This run uses the IHP SG13G2 PDK with a modified .lib file. The gates' delay, capacitance and power values were changed, so the results differ from those of the original IHP SG13G2. The other PDK files (.lef, .gds, wire RC) are unchanged.

$ cat src/rtl/uart_rx_frame_ctrl_if.sv
// UART RX frame controller bundle: serial line, parity-checker link, RX word output.
// master = frame controller side, slave = line / checker / consumer side.
interface uart_rx_frame_ctrl_if #(
    parameter int width = 8
);
    logic             RX_IN;
    logic             PAR_EN;
    logic             par_error;
    logic             EN;
    logic             Par_chk_en;
    logic             Sampled_Parity_bit;
    logic [width-1:0] P_Data;
    logic             data_valid;
    logic             framing_error;
    logic             parity_fail;

    modport master (
        input  RX_IN, PAR_EN, par_error,
        output EN, Par_chk_en, Sampled_Parity_bit, P_Data,
        output data_valid, framing_error, parity_fail
    );

    modport slave (
        output RX_IN, PAR_EN, par_error,
        input  EN, Par_chk_en, Sampled_Parity_bit, P_Data,
        input  data_valid, framing_error, parity_fail
    );
endinterface

$ cat src/rtl/uart_rx_frame_ctrl.sv
// UART RX frame controller: start detect, mid-bit majority vote, LSB-first
// deserialize, parity handoff to checker, stop check. Ports: clk, rst_n, bus (master).
module uart_rx_frame_ctrl #(
    parameter int width    = 8,
    parameter int PRESCALE = 8
) (
    input  logic                  clk,
    input  logic                  rst_n,
    uart_rx_frame_ctrl_if.master  bus
);
    localparam int ECW = $clog2(PRESCALE);
    localparam int BCW = $clog2(width) + 1;

    localparam logic [ECW-1:0] EC_LAST = ECW'(PRESCALE - 1);
    localparam logic [ECW-1:0] EC_S0   = ECW'(PRESCALE / 2 - 1);
    localparam logic [ECW-1:0] EC_S1   = ECW'(PRESCALE / 2);
    localparam logic [ECW-1:0] EC_S2   = ECW'(PRESCALE / 2 + 1);
    localparam logic [BCW-1:0] BC_LAST = BCW'(width - 1);

    typedef enum logic [2:0] {IDLE, START, DATA, PARITY, STOP} state_t;

    state_t           state_q;
    logic [ECW-1:0]   edge_cnt_q;
    logic [BCW-1:0]   bit_cnt_q;
    logic [1:0]       smp_q;
    logic             sampled_bit_q;
    logic             par_en_q;
    logic [width-1:0] p_data_q;
    logic [width-1:0] p_data_d;
    logic             spb_q;
    logic             en_q;
    logic             pce_q;
    logic             dv_q;
    logic             fe_q;
    logic             pf_q;
    logic             end_of_bit;
    logic             vote_d;

    assign end_of_bit = (edge_cnt_q == EC_LAST);
    assign p_data_d   = {sampled_bit_q, p_data_q[width-1:1]};
    // third capture is the live line; vote lands well before end of bit
    assign vote_d     = (smp_q[0] & smp_q[1]) |
                        (smp_q[0] & bus.RX_IN) |
                        (smp_q[1] & bus.RX_IN);

    always_ff @(posedge clk or negedge rst_n) begin
        if (!rst_n) begin
            smp_q         <= '0;
            sampled_bit_q <= 1'b0;
        end else if (state_q != IDLE) begin
            if (edge_cnt_q == EC_S0) smp_q[0] <= bus.RX_IN;
            if (edge_cnt_q == EC_S1) smp_q[1] <= bus.RX_IN;
            if (edge_cnt_q == EC_S2) sampled_bit_q <= vote_d;
        end
    end

    always_ff @(posedge clk or negedge rst_n) begin
        if (!rst_n) begin
            state_q    <= IDLE;
            edge_cnt_q <= '0;
            bit_cnt_q  <= '0;
            par_en_q   <= 1'b0;
            p_data_q   <= '0;
            spb_q      <= 1'b0;
            en_q       <= 1'b0;
            pce_q      <= 1'b0;
            dv_q       <= 1'b0;
            fe_q       <= 1'b0;
            pf_q       <= 1'b0;
        end else begin
            pce_q <= 1'b0;
            dv_q  <= 1'b0;
            fe_q  <= 1'b0;
            pf_q  <= 1'b0;
            // power-of-two prescale: natural wrap at PRESCALE-1
            edge_cnt_q <= edge_cnt_q + ECW'(1);
            case (state_q)
                IDLE: begin
                    edge_cnt_q <= '0;
                    if (!bus.RX_IN) begin
                        // detection cycle is tick 0 of the start bit
                        state_q    <= START;
                        edge_cnt_q <= ECW'(1);
                        par_en_q   <= bus.PAR_EN;
                        en_q       <= 1'b1;
                    end
                end
                START: begin
                    if (end_of_bit) begin
                        if (sampled_bit_q) begin
                            state_q <= IDLE;
                            en_q    <= 1'b0;
                        end else begin
                            state_q   <= DATA;
                            bit_cnt_q <= '0;
                        end
                    end
                end
                DATA: begin
                    if (end_of_bit) begin
                        p_data_q  <= p_data_d;
                        bit_cnt_q <= bit_cnt_q + BCW'(1);
                        if (bit_cnt_q == BC_LAST)
                            state_q <= par_en_q ? PARITY : STOP;
                    end
                end
                PARITY: begin
                    if (end_of_bit) begin
                        spb_q   <= sampled_bit_q;
                        pce_q   <= 1'b1;
                        state_q <= STOP;
                    end
                end
                STOP: begin
                    if (end_of_bit) begin
                        state_q <= IDLE;
                        en_q    <= 1'b0;
                        if (!sampled_bit_q)
                            fe_q <= 1'b1;
                        else if (par_en_q && bus.par_error)
                            pf_q <= 1'b1;
                        else
                            dv_q <= 1'b1;
                    end
                end
                default: begin
                    state_q <= IDLE;
                    en_q    <= 1'b0;
                end
            endcase
        end
    end

    assign bus.EN                 = en_q;
    assign bus.Par_chk_en         = pce_q;
    assign bus.Sampled_Parity_bit = spb_q;
    assign bus.P_Data             = p_data_q;
    assign bus.data_valid         = dv_q;
    assign bus.framing_error      = fe_q;
    assign bus.parity_fail        = pf_q;
endmodule

$ cat src/flat_wrapper.sv
// flat-port wrapper written by rule: the top's interface ports become plain ports
module uart_rx_frame_ctrl_flat 
#(
    parameter int width    = 8,
    parameter int PRESCALE = 8
)
  (clk, rst_n, bus_RX_IN, bus_PAR_EN, bus_par_error, bus_EN, bus_Par_chk_en, bus_Sampled_Parity_bit, bus_P_Data, bus_data_valid, bus_framing_error, bus_parity_fail);
  uart_rx_frame_ctrl_if #(.width(width)) bus_i ();
  input  logic clk;
  input  logic rst_n;
  input wire logic [$bits(bus_i.RX_IN)-1:0] bus_RX_IN;
  input wire logic [$bits(bus_i.PAR_EN)-1:0] bus_PAR_EN;
  input wire logic [$bits(bus_i.par_error)-1:0] bus_par_error;
  output wire logic [$bits(bus_i.EN)-1:0] bus_EN;
  output wire logic [$bits(bus_i.Par_chk_en)-1:0] bus_Par_chk_en;
  output wire logic [$bits(bus_i.Sampled_Parity_bit)-1:0] bus_Sampled_Parity_bit;
  output wire logic [$bits(bus_i.P_Data)-1:0] bus_P_Data;
  output wire logic [$bits(bus_i.data_valid)-1:0] bus_data_valid;
  output wire logic [$bits(bus_i.framing_error)-1:0] bus_framing_error;
  output wire logic [$bits(bus_i.parity_fail)-1:0] bus_parity_fail;
  assign bus_i.RX_IN = bus_RX_IN;
  assign bus_i.PAR_EN = bus_PAR_EN;
  assign bus_i.par_error = bus_par_error;
  assign bus_EN = bus_i.EN;
  assign bus_Par_chk_en = bus_i.Par_chk_en;
  assign bus_Sampled_Parity_bit = bus_i.Sampled_Parity_bit;
  assign bus_P_Data = bus_i.P_Data;
  assign bus_data_valid = bus_i.data_valid;
  assign bus_framing_error = bus_i.framing_error;
  assign bus_parity_fail = bus_i.parity_fail;
  uart_rx_frame_ctrl #(.width(width), .PRESCALE(PRESCALE)) u_core (.clk(clk), .rst_n(rst_n), .bus(bus_i));
endmodule
$ cat config.mk
export PLATFORM = ihp-sg13g2
export DESIGN_NAME = uart_rx_frame_ctrl_flat
export DESIGN_NICKNAME = d
export VERILOG_FILES = /design/src/rtl/uart_rx_frame_ctrl_if.sv /design/src/rtl/uart_rx_frame_ctrl.sv /design/src/flat_wrapper.sv
export SDC_FILE = /design/constraint.sdc
export NUM_CORES = 1
export LEC_CHECK = 0
export BUFFER_PORTS_ARGS = -buffer_cell sg13g2_buf_4
export CAP_MARGIN = 30
export CORE_UTILIZATION = 51
export CTS_CLUSTER_SIZE = 4
export DETAILED_ROUTE_END_ITERATION = 10
export HOLD_SLACK_MARGIN = 0.06
export LIB_FILES = /design/modified/sg13g2_stdcell_typ_1p20V_25C.lib
export PLACE_DENSITY = 0.86
export RECOVER_POWER = 25
export REMOVE_ABC_BUFFERS = 1
export SLEW_MARGIN = 25
export SYNTH_ARGS = -nofsm -noshare
export SYNTH_HDL_FRONTEND = slang
export SYNTH_SLANG_ARGS = --single-unit
$ cat constraint.sdc
create_clock -name clk -period 1.29 [get_ports clk]
set_clock_uncertainty 0.15 [all_clocks]
set_input_delay 0.0645 -clock clk [delete_from_list [all_inputs] [get_ports clk]]
set_output_delay 0.0645 -clock clk [all_outputs]
set_load 0.01 [all_outputs]
$ cat ihp-sg13g2_excerpts/config.mk
# From ihp-sg13g2/config.mk (excerpt)
# A value set with ?= is a default, which the design's own settings replace.
export DONT_USE_CELLS += \
sg13g2_lgcp_1 \
sg13g2_sighold \
sg13g2_slgcp_1 \
sg13g2_dfrbp_2
export CORE_MARGIN ?= 17.5
export PLACE_DENSITY ?= 0.65
export MIN_ROUTING_LAYER    ?= Metal2
export MAX_ROUTING_LAYER    ?= Metal5
$ cat ihp-sg13g2_excerpts/tech.lef
# From ihp-sg13g2/lef/sg13g2_tech.lef (excerpt)
LAYER Metal2
  TYPE ROUTING ;
  DIRECTION VERTICAL ;
  PITCH 0.48 ;
  WIDTH 0.20 ;
END Metal2
LAYER Metal3
  TYPE ROUTING ;
  DIRECTION HORIZONTAL ;
  PITCH 0.42 ;
  WIDTH 0.20 ;
END Metal3
LAYER Metal4
  TYPE ROUTING ;
  DIRECTION VERTICAL ;
  PITCH 0.48 ;
  WIDTH 0.20 ;
END Metal4
LAYER Metal5
  TYPE ROUTING ;
  DIRECTION HORIZONTAL ;
  PITCH 0.42 ;
  WIDTH 0.20 ;
END Metal5
# From ihp-sg13g2/lef/sg13g2_stdcell.lef (excerpt)
SITE CoreSite
  CLASS CORE ;
  SIZE 0.48 BY 3.78 ;
END CoreSite
$ cat ihp-sg13g2_excerpts/setRC.tcl
# From ihp-sg13g2/setRC.tcl (excerpt)
# Resistance in kohm and capacitance in pF, per um of wire. Final timing uses extracted values instead.
set_layer_rc -layer Metal2 -resistance 2.53519E-03 -capacitance 1.69121E-04
set_layer_rc -layer Metal3 -resistance 1.54329E-03 -capacitance 1.82832E-04
set_layer_rc -layer Metal4 -resistance 6.31424E-04 -capacitance 1.66454E-04
set_layer_rc -layer Metal5 -resistance 6.84051E-04 -capacitance 8.57431E-05
set_wire_rc -signal -resistance 2.07259E-03 -capacitance 1.73072E-04
set_wire_rc -clock -resistance 2.48603E-03 -capacitance 1.44812E-04
$ cat ihp-sg13g2_excerpts/modified/cells.lib
/* modified .lib: these are not the original PDK's values */
/* An excerpt, not the whole library; the values are the modified ones that the flow read. Cells:
   for some kinds of gate, the type with the most instances after synthesis (run 1). It also covers
   part of the worst setup path after layout (run 1). Some of that path's arcs have their delay
   table, with only the index points near the path's slews and loads. Where several tables fit an
   arc's edges, the slowest sets its delay; tables that set no delay on this path are left out. The
   other tables are samples, cut to their first index points. Everything else is left out. */
/* /design/modified/sg13g2_stdcell_typ_1p20V_25C.lib (modified) */
library (sg13g2_stdcell_typ_1p20V_25C) {
  delay_model : table_lookup;
  capacitive_load_unit (1,pf);
  leakage_power_unit : "1pW";
  time_unit : "1ns";
  voltage_unit : "1V";
  nom_voltage : 1.2;
  power_lut_template (POWER_7x7ds1) {
    variable_1 : input_transition_time;
    variable_2 : total_output_net_capacitance;
  }
  lu_table_template (TIMING_DELAY_7x7ds1) {
    variable_1 : input_net_transition;
    variable_2 : total_output_net_capacitance;
  }
  power_lut_template (passive_POWER_7x1ds1) {
    variable_1 : input_transition_time;
  }
  cell (sg13g2_a21o_1) {
    area : 12.7008;
    cell_leakage_power : 102.892;
    pin (X) {
      direction : "output";
      function : "((A1*A2)+B1)";
      timing () {
        related_pin : "A1";
        timing_sense : positive_unate;
        timing_type : combinational;
        cell_rise (TIMING_DELAY_7x7ds1) {
          index_1 ("0.0186, 0.0966");
          index_2 ("0.001, 0.0234, 0.039");
          values ( \
            "0.0751149, 0.140858, 0.18179", \
            "0.108478, 0.174337, 0.215249" \
          );
        }
      }
    }
    pin (A1) {
      direction : "input";
      capacitance : 0.0025817;
    }
    pin (A2) {
      direction : "input";
      capacitance : 0.00266697;
    }
    pin (B1) {
      direction : "input";
      capacitance : 0.00250005;
    }
  }
  cell (sg13g2_and3_2) {
    area : 12.7008;
    pin (X) {
      direction : "output";
      function : "(A*B*C)";
      timing () {
        related_pin : "B";
        timing_sense : positive_unate;
        timing_type : combinational;
        cell_rise (TIMING_DELAY_7x7ds1) {
          index_1 ("0.0966, 0.174");
          index_2 ("0.001, 0.0468");
          values ( \
            "0.167407, 0.264795", \
            "0.195632, 0.294625" \
          );
        }
      }
    }
    pin (A) {
      direction : "input";
      capacitance : 0.00283545;
    }
    pin (B) {
      direction : "input";
      capacitance : 0.0028016;
    }
    pin (C) {
      direction : "input";
      capacitance : 0.0028059;
    }
  }
  cell (sg13g2_and4_1) {
    area : 14.5152;
    cell_leakage_power : 118.489;
    pin (X) {
      direction : "output";
      function : "(A*B*C*D)";
    }
    pin (A) {
      direction : "input";
      capacitance : 0.00263044;
    }
    pin (B) {
      direction : "input";
      capacitance : 0.00277033;
    }
    pin (C) {
      direction : "input";
      capacitance : 0.00276522;
    }
    pin (D) {
      direction : "input";
      capacitance : 0.00277406;
    }
  }
  cell (sg13g2_buf_2) {
    area : 9.072;
    pin (X) {
      direction : "output";
      function : "A";
      timing () {
        related_pin : "A";
        timing_sense : positive_unate;
        timing_type : combinational;
        cell_fall (TIMING_DELAY_7x7ds1) {
          index_1 ("0.0966, 0.174, 0.3294");
          index_2 ("0.0468, 0.078");
          values ( \
            "0.229013, 0.279382", \
            "0.265847, 0.316435", \
            "0.320773, 0.371278" \
          );
        }
      }
    }
    pin (A) {
      direction : "input";
      capacitance : 0.00259307;
    }
  }
  cell (sg13g2_buf_4) {
    area : 14.5152;
    cell_leakage_power : 188.918;
    pin (X) {
      direction : "output";
      function : "A";
    }
    pin (A) {
      direction : "input";
      capacitance : 0.00366513;
    }
  }
  cell (sg13g2_dfrbpq_1) {
    area : 48.9888;
    cell_leakage_power : 336.941;
    pin (Q) {
      direction : "output";
      function : "IQ";
      timing () {
        related_pin : "CLK";
        timing_sense : non_unate;
        timing_type : rising_edge;
        cell_rise (TIMING_DELAY_7x7ds1) {
          index_1 ("0.0966, 0.174, 0.3294");
          index_2 ("0.0234, 0.039");
          values ( \
            "0.202568, 0.236445", \
            "0.222495, 0.256363", \
            "0.25247, 0.286414" \
          );
        }
      }
    }
    pin (CLK) {
      direction : "input";
      capacitance : 0.00279738;
      internal_power () {
        rise_power (passive_POWER_7x1ds1) {
          index_1 ("0.0186, 0.0966");
          values ( \
            "0.0173435, 0.016737" \
          );
        }
      }
    }
    pin (D) {
      direction : "input";
      capacitance : 0.00143382;
    }
    pin (RESET_B) {
      direction : "input";
      capacitance : 0.00513753;
    }
    ff (IQ,IQN) {
      clear : "RESET_B'";
      clocked_on : "CLK";
      next_state : "D";
    }
  }
  cell (sg13g2_inv_1) {
    area : 5.4432;
    cell_leakage_power : 43.4722;
    pin (Y) {
      direction : "output";
      function : "!(A)";
      timing () {
        related_pin : "A";
        timing_sense : negative_unate;
        timing_type : combinational;
        cell_rise (TIMING_DELAY_7x7ds1) {
          index_1 ("0.0186, 0.0966");
          index_2 ("0.001, 0.0234");
          values ( \
            "0.0170687, 0.0704644", \
            "0.0330617, 0.105725" \
          );
        }
      }
    }
    pin (A) {
      direction : "input";
      capacitance : 0.00223661;
    }
  }
  cell (sg13g2_mux2_1) {
    area : 18.144;
    cell_leakage_power : 135.486;
    pin (X) {
      direction : "output";
      function : "(!S*A0)+(S*A1)";
      timing () {
        related_pin : "S";
        timing_sense : negative_unate;
        timing_type : combinational;
        when : "(A0 * !A1)";
        cell_rise (TIMING_DELAY_7x7ds1) {
          index_1 ("0.0186, 0.0966, 0.174, 0.3294");
          index_2 ("0.001, 0.0234");
          values ( \
            "0.0924496, 0.147843", \
            "0.11909, 0.174567", \
            "0.135658, 0.191114", \
            "0.159174, 0.214682" \
          );
        }
      }
      internal_power () {
        related_pin : "S";
        rise_power (POWER_7x7ds1) {
          index_1 ("0.0186, 0.0966, 0.174");
          index_2 ("0.001, 0.0234");
          values ( \
            "0.0122536, 0.0127674", \
            "0.0121303, 0.0126181", \
            "0.0120882, 0.0124804" \
          );
        }
      }
    }
    pin (A0) {
      direction : "input";
      capacitance : 0.00336447;
    }
    pin (A1) {
      direction : "input";
      capacitance : 0.00349038;
    }
    pin (S) {
      direction : "input";
      capacitance : 0.00611088;
    }
  }
  cell (sg13g2_nand2_1) {
    area : 7.2576;
    cell_leakage_power : 60.9342;
    pin (Y) {
      direction : "output";
      function : "!(A*B)";
    }
    pin (A) {
      direction : "input";
      capacitance : 0.00251076;
    }
    pin (B) {
      direction : "input";
      capacitance : 0.00259096;
    }
  }
  cell (sg13g2_nand3_1) {
    area : 9.072;
    pin (Y) {
      direction : "output";
      function : "!(A*B*C)";
      timing () {
        related_pin : "C";
        timing_sense : negative_unate;
        timing_type : combinational;
        cell_fall (TIMING_DELAY_7x7ds1) {
          index_1 ("0.0186, 0.0966");
          index_2 ("0.001, 0.0234, 0.039");
          values ( \
            "0.0788685, 0.265668, 0.393911", \
            "0.114392, 0.308793, 0.437724" \
          );
        }
      }
    }
    pin (A) {
      direction : "input";
      capacitance : 0.0025054;
    }
    pin (B) {
      direction : "input";
      capacitance : 0.00261826;
    }
    pin (C) {
      direction : "input";
      capacitance : 0.00259188;
    }
  }
  cell (sg13g2_nor2_1) {
    area : 7.2576;
    cell_leakage_power : 50.5833;
    pin (Y) {
      direction : "output";
      function : "!(A+B)";
      timing () {
        related_pin : "A";
        timing_sense : negative_unate;
        timing_type : combinational;
        cell_rise (TIMING_DELAY_7x7ds1) {
          index_1 ("0.0186, 0.0966, 0.174");
          index_2 ("0.001, 0.0234, 0.039");
          values ( \
            "0.0331388, 0.136604, 0.20753", \
            "0.0518324, 0.161192, 0.232356", \
            "0.0619897, 0.182645, 0.254717" \
          );
        }
      }
      internal_power () {
        related_pin : "B";
        rise_power (POWER_7x7ds1) {
          index_1 ("0.0186, 0.0966, 0.174");
          index_2 ("0.001, 0.0234, 0.039");
          values ( \
            "0.00356407, 0.00423069, 0.00423469", \
            "0.00343097, 0.00382655, 0.00388322", \
            "0.00367683, 0.00379126, 0.00382164" \
          );
        }
      }
    }
    pin (A) {
      direction : "input";
      capacitance : 0.00243254;
    }
    pin (B) {
      direction : "input";
      capacitance : 0.00233525;
    }
  }
  cell (sg13g2_o21ai_1) {
    area : 9.072;
    cell_leakage_power : 58.2544;
    pin (Y) {
      direction : "output";
      function : "!((A1+A2)*B1)";
      timing () {
        related_pin : "A1";
        timing_sense : negative_unate;
        timing_type : combinational;
        cell_rise (TIMING_DELAY_7x7ds1) {
          index_1 ("0.0186, 0.0966, 0.174");
          index_2 ("0.001, 0.0234");
          values ( \
            "0.0755309, 0.252699", \
            "0.107744, 0.289316", \
            "0.128689, 0.320654" \
          );
        }
      }
    }
    pin (A1) {
      direction : "input";
      capacitance : 0.00273096;
    }
    pin (A2) {
      direction : "input";
      capacitance : 0.00270589;
    }
    pin (B1) {
      direction : "input";
      capacitance : 0.0025998;
    }
  }
  cell (sg13g2_or3_1) {
    area : 12.7008;
    cell_leakage_power : 54.8653;
    pin (X) {
      direction : "output";
      function : "(A+B+C)";
      timing () {
        related_pin : "A";
        timing_sense : positive_unate;
        timing_type : combinational;
        cell_rise (TIMING_DELAY_7x7ds1) {
          index_1 ("0.0186, 0.0966");
          index_2 ("0.001, 0.0234");
          values ( \
            "0.0658475, 0.134841", \
            "0.107551, 0.176947" \
          );
        }
      }
    }
    pin (A) {
      direction : "input";
      capacitance : 0.00308713;
    }
    pin (B) {
      direction : "input";
      capacitance : 0.00300788;
    }
    pin (C) {
      direction : "input";
      capacitance : 0.00285967;
    }
  }
  cell (sg13g2_xnor2_1) {
    area : 14.5152;
    cell_leakage_power : 132.442;
    pin (Y) {
      direction : "output";
      function : "!(A^B)";
      timing () {
        related_pin : "A";
        timing_sense : non_unate;
        timing_type : combinational;
        cell_rise (TIMING_DELAY_7x7ds1) {
          index_1 ("0.0186, 0.0966");
          index_2 ("0.001, 0.0234, 0.039");
          values ( \
            "0.0467806, 0.160317, 0.237658", \
            "0.0704665, 0.187981, 0.265636" \
          );
        }
      }
    }
    pin (A) {
      direction : "input";
      capacitance : 0.004385;
    }
    pin (B) {
      direction : "input";
      capacitance : 0.00396888;
    }
  }
}
(results with the modified .lib)
# Use of the excerpt's cells after synthesis (run 1)
synth_cell_usage:
  columns: ["lib_cell", "count", "area_um2"]
  rows:
  - ["dfrbpq_1", 28, 1371.7]
  - ["mux2_1", 13, 235.9]
  - ["nor2_1", 12, 87.1]
  - ["nand2_1", 9, 65.3]
  - ["nand3_1", 6, 54.4]
  - ["a21o_1", 5, 63.5]
  - ["o21ai_1", 5, 45.4]
  - ["inv_1", 4, 21.8]
  - ["and4_1", 2, 29.0]
  - ["buf_4", 2, 29.0]
  - ["xnor2_1", 2, 29.0]
  - ["and3_2", 1, 12.7]
  - ["or3_1", 1, 12.7]
  - ["other types (13)", 30, 293.9]
  - ["total", 120, 2351.5]

# Worst setup path after layout (run 1), arc by arc
# With extracted wires. A load is pins plus wire; the timer also models wire resistance, so a delay can differ from the table's value at that load.
layout_launch:
  kind: "register -> register"
  launch_clock_arrival_ns: 0.3042
layout_arcs:
  columns: ["lib_cell", "arc", "edges", "input_wire_delay_ns", "input_slew_ns", "load_cap_pF", "cell_delay_ns", "out_arrival_ns"]
  rows:
  - ["dfrbpq_1", "CLK to Q", "rise to rise", 0.0000, 0.1076, 0.0319, 0.2237, 0.5279]
  - ["and3_2", "B to X", "rise to rise", 0.0004, 0.1053, 0.0216, 0.2142, 0.7425]
  - ["nand3_1", "C to Y", "rise to fall", 0.0003, 0.0743, 0.0061, 0.1479, 0.8907]
  - ["buf_2", "A to X", "fall to fall", 0.0000, 0.1156, 0.0523, 0.2466, 1.1373]
  - ["mux2_1", "S to X", "fall to rise", 0.0005, 0.1281, 0.0028, 0.1304, 1.2681]
layout_capture:
  arrival_ns: 1.2681
  required_time_ns: 1.3540
  setup_slack_ns: 0.0859

(results with the modified .lib)
==> qor.csv, run 1 <==
stage;metric;value;unit
yosys;yosys_warnings;1;
yosys;synth_seq_cells;28;
finish;nNetsFinal;159;
sta;worst_pin_slew;0.320;ns
cts;cts_resized;0;
die;initial_core_util;54.5;%
worst_hold_path;hold_class;reg -> reg;
placement;finalWeightedCongestion;0.472;
die;die_w;103;um
sta;relSlewSlack;87.3;%
pwr;power;3.54;mW
global_routing;use_metal4;0.231;%
global_routing;grt_pass1_wl;5.82;mm
yosys;synth_most_common_cell;dfrbpq_1;
route;wl_metal4;118;um
sta;fin_ws;0.0859;ns
global_routing;grt_overflow_total;0;
route;wl;3.46;mm
global_routing;first_global_vias;988;
sta;fin_hold_ws;0.108;ns
placement;port-buffer-count;18;
placement;hpwl;2.71;mm
pwr;p_clk_share;6.5;%
cts;htreeDepth;2;
sta;drv_fanout;0;
sta;setup_viol;0;
global_routing;antenna_found_initial;0;
route;wl_per_cell;22.8;um
finish;final_core_util;63.5;%
sta;period_minus_slack;1.20;ns
critical_path;worstSetupPathType;reg -> reg;
yosys;ys_types;26;
yosys;yosysSeqAreaShare;58.3;%
critical_path;end_kind;flop;
route;viasPerCell;6.16;
yosys;syn_area_per_cell;19.6;sq um
pwr;power.internal;2.94;mW
critical_path;path_max_fanout;8;
sta;slew_viol_final;0;
pwr;p_comb_share;20.7;%
pwr;vdd_ir_drop_max;0.00739;V
job;maxCapViolations;0;
placement;preCtsSetupSlack;0.111;ns
critical_path;start_kind;flop;
global_routing;use_metal3;8.19;%
yosys;ys_top_cells_by_count;28 x dfrbpq_1, 13 x mux2_1, 12 x nor2_1;
cts;cts-root-buf;buf_2;
placement;dp_cells;143;
pwr;pwr-share-seq;72.7;%
sta;fin_tns_setup;0;ns
yosys;synth_top_cell_by_area;dfrbpq_1;
cts;clk_latency;0.31;ns
cts;postCtsSetupRepairBufs;0;
route;drtPass1Iterations;4;
cts;cts_inserted_buffers;5;
die;rows;17;
cts;cts.sinks;28;
die;io_pins;19;
finish;multiInputGateArea;922;sq um
global_routing;grtUsageTotal;5.11;%
critical_path;cp.arrival;1.27;ns
status;status;completed;
sta;clock.fmax;0.830;GHz
route;drtAntennaViolNets;0;
placement;dpl_cell_area;2640;sq um
global_routing;busiest_layer;Metal2;
yosys;synth_area;2350;sq um
global_routing;metal2_usage;12.6;%
yosys;syn-instance-count;120;
route;drc;0;
cts;cts_tree;built;
global_routing;grt_max_degree;9;
die;die_h;103;um
sta;hold_violations;0;
finish;final_cell_area;2740;sq um
route;wl_metal2;1.77;mm
pwr;power_density;1290;nW/um^2
sta;rsz0062_at_grt;no;
die;taps;0;
finish;n_fill_cell;211;
route;via_count;936;
route;first_iter_violations;73;
cts;ctsHoldBuffers;4;
cts;clkTransAtPathRegs;0.11;ns
finish;ff_latch_area;1370;sq um
finish;instances_no_fill;152;
yosys;synth.top_cell.area_share;58.3;%
finish;layout-drive-gt1-share;11.2;%
sta;period_share;93.3;%
die;die-area;10600;sq um
finish;antennaDiodeCount;0;
route;wl_metal3;1.58;mm
pwr;switching_share;17.0;%
critical_path;required;1.35;ns
die;coreArea;4320;sq um
pwr;switchingPower;600;uW
yosys;ys.flop_type;dfrbpq_1;
yosys;synth_area_leaders;dfrbpq_1 58%, mux2_1 10%, nor2_1 3.7%;
cts;clockBufferDepth;2;
finish;area_growth;16.6;%
pwr;p_leak;84.5;nW
==> worst paths after layout <==
check | start | slack (ns) | end | cells after the start
setup reg to reg | u_core.edge_cnt_q[0] | 0.09 | u_core.bus.P_Data[1] | 4
hold reg to reg | u_core.bus.P_Data[0] | 0.11 | u_core.bus.P_Data[0] | 1
setup / recovery | u_core.edge_cnt_q[0] | 0.09 | u_core.bus.P_Data[1] | 4
hold / removal | u_core.bus.P_Data[0] | 0.11 | u_core.bus.P_Data[0] | 1
min in group asynchronous | rst_n | 0.46 | u_core.bit_cnt_q[0] | 2
max in group asynchronous | rst_n | 0.11 | u_core.smp_q[1] | 3
==> power groups by stage <==
stage          sequential, mW  clock (mW)  combinational (mW)
2_1_floorplan            2.61           0               0.509
3_3_place_gp             2.62           0               0.718
3_5_place_dp             2.63           0               0.743
4_1_cts                  2.58       0.237               0.752
5_1_grt                  2.60       0.269               0.799
6_report                 2.57       0.231               0.733
==> state kept, by name (all words and copies together) (netlist names) <==
register and cells:
u_core.par_en_q 1, u_core.bus.P_Data 8, u_core.bus.Sampled_Parity_bit 1, u_core.bus.EN 1
u_core.bus.parity_fail 1, u_core.bus.framing_error 1, u_core.smp_q 2, u_core.edge_cnt_q 3
u_core.sampled_bit_q 1, u_core.state_q 3, u_core.bit_cnt_q 4, u_core.bus.Par_chk_en 1
u_core.bus.data_valid 1
==> final cells by class <==
class                   instances  share of cell area, %
clock buffers                   5                   1.65
inverters                       4                  0.794
multi-input cells              85                   33.6
flip-flops and latches         28                   50.0
repair buffers                 30                   13.9
==> worst max-delay path: stages, from the launching register on <==
cell and delay (ns):
dfrbpq_1 0.22, and3_2 0.21, nand3_1 0.15, buf_2 0.25
mux2_1 0.13
==> cell families after synthesis <==
kind of cell / count (synthesis) / share of synthesized area [%]
AO/OA/AOI/OAI: 17 / 7.79
AND/OR/NAND/NOR: 53 / 20.1
multiplexers: 13 / 10.0
XOR/XNOR: 2 / 1.23
buffers and inverters: 7 / 2.47
flip-flops: 28 / 58.3
==> cells in the final DEF, fill, tap and decap left out, types with 5 or more instances in the layout <==
| master | count |
|---|---|
| dfrbpq_1 | 28 |
| mux2_1 | 13 |
| nand2_1 | 9 |
| nor2_1 | 12 |
| nand3_1 | 6 |
| a21o_1 | 5 |
| dlygate4sd2_1 | 10 |
| buf_4 | 7 |
| buf_2 | 7 |
| o21ai_1 | 5 |
| a21oi_1 | 5 |
| nand2b_1 | 6 |
| buf_1 | 7 |
==> layer usage <==
metal | vias to the layer above | share of wire (%)
Metal5 | - | 0
Metal1 | 504 | -
Metal2 | 418 | 51
Metal3 | 14 | 45
Metal4 | 0 | 3.4
Note: power is estimated with default switching activity, not from simulation.
==> run 2, diff against run 1 <==
--- a/config.mk
+++ b/config.mk
@@ -15,6 +15,7 @@
 export PLACE_DENSITY = 0.86
 export RECOVER_POWER = 25
 export REMOVE_ABC_BUFFERS = 1
+export SETUP_SLACK_MARGIN = 0.5
 export SLEW_MARGIN = 25
 export SYNTH_ARGS = -nofsm -noshare
 export SYNTH_HDL_FRONTEND = slang
==> constraint.sdc (replaced) <==
create_clock -name clk -period 1.5 [get_ports clk]
set_clock_uncertainty 0.15 [all_clocks]
set_input_delay 0.075 -clock clk [delete_from_list [all_inputs] [get_ports clk]]
set_output_delay 0.075 -clock clk [all_outputs]
set_load 0.01 [all_outputs]
(results with the modified .lib)
==> qor.csv, run 2 (synthesis results as in run 1) <==
stage;metric;value;unit;change
sta;setup_viol;0;;unchanged
cts;clk_latency;0.30;ns;about the same
global_routing;grt_pass1_wl;6.52;mm;+12%
critical_path;worstSetupPathType;in -> reg;;
placement;dp_cells;142;;-0.70%
route;wl_per_cell;25.5;um;+12%
global_routing;busiest_layer;Metal2;;
route;drtPass1Iterations;4;;unchanged
finish;final_common_cell;dfrbpq_1;;
critical_path;end_kind;flop;;
finish;largest_reg_flops;8;;unchanged
sta;fin_tns_setup;0;ns;unchanged
global_routing;use_metal4;0.554;%;+0.32 points
critical_path;cp.arrival;1.22;ns;-0.05 ns
pwr;p_leak;78.6;nW;-7.0%
sta;period_minus_slack;1.17;ns;
placement;finalWeightedCongestion;0.472;;about the same
global_routing;first_global_vias;1029;;+4.1%
cts;cts_tree;built;;
status;status;completed;;
job;maxCapViolations;0;;unchanged
critical_path;path_max_fanout;6;;-2
sta;worst_pin_slew;0.321;ns;+0.00121 ns
critical_path;cpPeakStageDelay;0.62;ns;+0.37 ns
critical_path;cp_slowest_cell;dlygate4sd3_1;;
cts;clockBufferDepth;2;;unchanged
sta;period_share;78.1;%;
sta;drv_fanout;0;;unchanged
sta;rsz0062_at_grt;yes;;
sta;fin_ws;0.329;ns;+0.243 ns
cts;cts.sinks;28;;unchanged
route;drtAntennaViolNets;0;;unchanged
finish;layout-drive-gt1-share;25.9;%;+15 points
critical_path;crit_family;buffers and inverters;;
die;rows;17;;unchanged
route;via_count;1048;;+12%
critical_path;path_buf_inv;3;;+2
pwr;vdd_ir_drop_max;0.0145;V;+97%
finish;n_fill_cell;197;;-6.6%
worst_hold_path;hold_class;reg -> reg;;
cts;clkTransAtPathRegs;0.12;ns;about the same
sta;hold_violations;0;;unchanged
finish;antennaDiodeCount;0;;unchanged
route;drc;0;;unchanged
route;first_iter_violations;181;;+150%
global_routing;grt_max_degree;9;;unchanged
global_routing;antenna_found_initial;0;;unchanged
global_routing;metal2_usage;14.9;%;+2.3 points
critical_path;required;1.55;ns;+0.20 ns
sta;slew_viol_final;0;;unchanged
placement;hpwl;2.73;mm;+0.80%
global_routing;grtUsageTotal;5.59;%;+0.47 points
pwr;power_density;1100;nW/um^2;-15%
sta;clock.fmax;0.854;GHz;
die;die_h;103;um;unchanged
critical_path;path_cells;buf_4 -> dlygate4sd3_1 -> inv_1 -> a221oi_1 -> o21ai_1;;
global_routing;grt_overflow_total;0;;unchanged
die;taps;0;;unchanged
global_routing;use_metal3;7.88;%;-0.31 points
cts;htreeDepth;2;;unchanged
die;die-area;10600;sq um;unchanged
die;coreArea;4320;sq um;unchanged
die;io_pins;19;;unchanged
finish;nNetsFinal;173;;+8.8%
die;initial_core_util;54.5;%;unchanged
sta;fin_hold_ws;0.111;ns;+0.00293 ns
die;die_w;103;um;unchanged
finish;layout_common_cells;22 x dfrbpq_1, 17 x buf_4, 17 x buf_1;;
route;viasPerCell;6.31;;+2.5%
cts;cts_inserted_buffers;5;;unchanged
sta;relSlewSlack;87.2;%;about the same
placement;preCtsSetupSlack;0.244;ns;+0.134 ns
finish;instances_no_fill;166;;+9.2%
route;wl;4.24;mm;+22%
placement;port-buffer-count;18;;unchanged
critical_path;start_kind;primary input;;
cts;cts-root-buf;buf_2;;
finish;area_growth;24.2;%;
run 2: worst reg2reg max path, stage by stage, from the launching register on:
cell	delay, ns
dfrbpq_2	0.18
buf_2	0.14
nand4_1	0.28
nor3_1	0.12
o21ai_1	0.11
a21o_1	0.12
run 2: layout make-up:
class	count	area [sq um]	area share (%)
clock buffers	5	45.4	1.55
multi-input cells	85	960	32.9
flip-flops and latches	28	1380	47.3
repair buffers	44	512	17.5
inverters	4	21.8	0.745
run 2: final timing paths:
path | start | to | slack [ns] | cells after the start
setup / recovery | bus_RX_IN | u_core.state_q[0] | 0.33 | 5
hold / removal | u_core.bus.P_Data[3] | u_core.bus.P_Data[2] | 0.11 | 1
setup reg to reg | u_core.edge_cnt_q[0] | u_core.bus.EN | 0.33 | 5
hold reg to reg | u_core.bus.P_Data[3] | u_core.bus.P_Data[2] | 0.11 | 1
max in group asynchronous | rst_n | u_core.bit_cnt_q[3] | 0.56 | 2
min in group asynchronous | rst_n | u_core.par_en_q | 0.24 | 2
run 2: repair_timing:
item                                    CTS  global route
endpoints found under the setup margin   19            23
resized for setup                        15             5
setup buffers                             8             6
pin swaps                                 3             5
hold endpoints to repair                 16             8
hold buffers                              4             2
cloned                                    0             0
run 2: power by group:
group | internal, mW | total [mW] | switching (mW)
sequential | 2.08 | 2.22 | 0.142
combinational | 0.467 | 0.770 | 0.303
clock | 0.0616 | 0.207 | 0.146
run 2: metrics by stage:
stage	instance area, sq um	power (mW)	utilization [%]
6_report	2920	3.20	67.6
5_1_grt	2920	3.31	67.6
4_1_cts	2840	3.15	65.8
3_5_place_dp	2630	2.90	60.8
3_3_place_gp	2630	2.87	60.8
2_1_floorplan	2320	2.68	-
run 2: metal layers:
| metal | part of all wire (%) | vias to the layer above | routed length, um |
|---|---|---|---|
| Metal1 | - | 533 | - |
| Metal2 | 53 | 472 | 2250 |
| Metal3 | 40 | 43 | 1680 |
| Metal4 | 7.5 | 0 | 316 |
| Metal5 | 0 | - | 0 |
==> run 3, diff against run 2 <==
==> constraint.sdc (replaced) <==
create_clock -name clk -period 1.1 [get_ports clk]
set_clock_uncertainty 0.15 [all_clocks]
set_input_delay 0.055 -clock clk [delete_from_list [all_inputs] [get_ports clk]]
set_output_delay 0.055 -clock clk [all_outputs]
set_load 0.01 [all_outputs]
(results with the modified .lib)
==> qor.csv, run 3 (synthesis results as in run 1) <==
stage;metric;value;unit;change
cts;htreeDepth;2;;unchanged
global_routing;grt_max_degree;9;;unchanged
placement;hpwl;2.89;mm;+5.8%
cts;clockBufferDepth;2;;unchanged
cts;cts-root-buf;buf_2;;
pwr;power;4.72;mW;+47%
sta;fin_ws;-0.0322;ns;-0.361 ns
cts;cts_tree;built;;
global_routing;grtUsageTotal;6.29;%;+0.71 points
sta;drv_fanout;0;;unchanged
pwr;vdd_ir_drop_max;0.00834;V;-43%
sta;setup_viol;15;;+15
global_routing;first_global_vias;1125;;+9.3%
critical_path;path_max_fanout;3;;-3
sta;rsz0062_at_grt;yes;;
status;status;finished, violations left;;
finish;final_common_cell;buf_1;;
sta;hold_violations;15;;+15
die;rows;17;;unchanged
critical_path;start_kind;flop;;
critical_path;r2r_slack;-0.03;ns;-0.36 ns
sta;slew_viol_final;0;;unchanged
global_routing;grt_overflow_total;0;;unchanged
die;taps;0;;unchanged
pwr;p_leak;70.4;nW;-10%
sta;fin_hold_ws;-0.249;ns;-0.360 ns
cts;clkTransAtPathRegs;0.12;ns;about the same
critical_path;cp.arrival;1.21;ns;about the same
die;die_w;103;um;unchanged
worst_hold_path;holdPathEnd;u_core.par_en_q;;
route;wl;4.44;mm;+4.7%
critical_path;worstSetupPathType;reg -> reg;;
die;coreArea;4320;sq um;unchanged
sta;period_share;103;%;
critical_path;timing.rr.start;u_core.edge_cnt_q[2];;
cts;cts_inserted_buffers;5;;unchanged
cts;cts.sinks;28;;unchanged
finish;largest_reg_flops;8;;unchanged
placement;finalWeightedCongestion;0.471;;about the same
global_routing;grt_pass1_wl;7.24;mm;+11%
die;die-area;10600;sq um;unchanged
route;wl_per_cell;24.4;um;-4.5%
placement;port-buffer-count;18;;unchanged
die;io_pins;19;;unchanged
finish;layout-drive-gt1-share;36.3;%;+10 points
worst_hold_path;hold_class;in -> reg;;
finish;antennaDiodeCount;0;;unchanged
sta;period_minus_slack;1.13;ns;
finish;area_growth;36.3;%;
cts;clk_latency;0.33;ns;+0.03 ns
finish;layout_common_cells;32 x buf_1, 18 x dfrbpq_2, 17 x buf_8;;
worst_hold_path;min_path_cells;2;;+1
die;die_h;103;um;unchanged
route;first_iter_violations;83;;-54%
status;violations;hold timing, setup timing;;
global_routing;antenna_found_initial;0;;unchanged
route;via_count;1123;;+7.2%
critical_path;reg2reg_to;u_core.bit_cnt_q[3];;
worst_hold_path;hold_start;bus_PAR_EN;;
job;maxCapViolations;0;;unchanged
sta;relSlewSlack;88.0;%;+0.80 points
route;drtPass1Iterations;4;;unchanged
route;viasPerCell;6.17;;-2.3%
finish;nNetsFinal;189;;+9.2%
route;drc;0;;unchanged
critical_path;end_kind;flop;;
die;initial_core_util;54.5;%;unchanged
critical_path;required;1.18;ns;-0.37 ns
route;drtAntennaViolNets;0;;unchanged
pwr;power_density;1470;nW/um^2;+34%
critical_path;rr_worst_depth;5;;unchanged
sta;worst_pin_slew;0.301;ns;-0.0201 ns
sta;clock.fmax;0.883;GHz;
finish;final_core_util;74.2;%;+6.6 points
[run 3: cell types whose count changed in the layout (fill, tap and decap cells not counted), moves of 3 or more]
cell and delta:
buf_1 +15, buf_2 +3, buf_4 -13, buf_8 +16, dfrbpq_1 -12, dfrbpq_2 +12, dlygate4sd3_1 -5, nor2_1 -3
nor2_2 +3
[run 3: layer usage]
metal,track usage [%],wire [um]
Metal3,8.25,1780
Metal2,18.0,2300
Metal5,0,0
Metal4,0.277,363
[run 3: stage by stage]
step                cell area, sq um  instances  TNS [ns]  worst slack [ns]
floorplan                       2320        117     -2.95            -0.312
global placement                2690        149         0            0.0181
detailed placement              2690        149   -0.0171           -0.0126
CTS                             3130        175  -0.00155         -0.000775
global route                    3210        182     -1.15           -0.0891
finish                          3210        182    -0.237           -0.0322
[run 3: critical path, stage by stage (launching register included)]
cell	delay, ns
dfrbpq_2	0.18
and3_2	0.16
nand3_1	0.18
buf_2	0.21
a21oi_2	0.07
a21o_1	0.08
[run 3: layout make-up]
cell class              count  area, sq um
clock buffers               5         45.4
multi-input cells          85          978
flip-flops and latches     28         1400
fillers                   168         1110
repair buffers             60          755
inverters                   4         23.6
[run 3: worst max-delay path by stage]
stage / start / end / slack [ns] / depth (start not counted)
finish: u_core.edge_cnt_q[2] / u_core.bit_cnt_q[3] / -0.03 / 5
global route: u_core.edge_cnt_q[2] / u_core.bus.P_Data[7] / -0.09 / 5
CTS: u_core.edge_cnt_q[2] / u_core.bus.P_Data[6] / -0.0008 / 4
detailed placement: u_core.edge_cnt_q[1] / u_core.bus.EN / -0.01 / 5
global placement: u_core.edge_cnt_q[1] / u_core.bus.EN / 0.02 / 5
floorplan: u_core.edge_cnt_q[0] / u_core.bus.P_Data[7] / -0.31 / 4
[run 3: timing repair]
action,CTS,global route
endpoints found under the setup margin,42,42
resized for setup,49,7
setup buffers,21,7
pin swaps,15,7
endpoints found under the hold margin,17,23
[run 3: power by group]
group	switching (mW)	internal (mW)
combinational	0.503	0.870
sequential	0.181	2.88
clock	0.198	0.0836
total	0.882	3.83
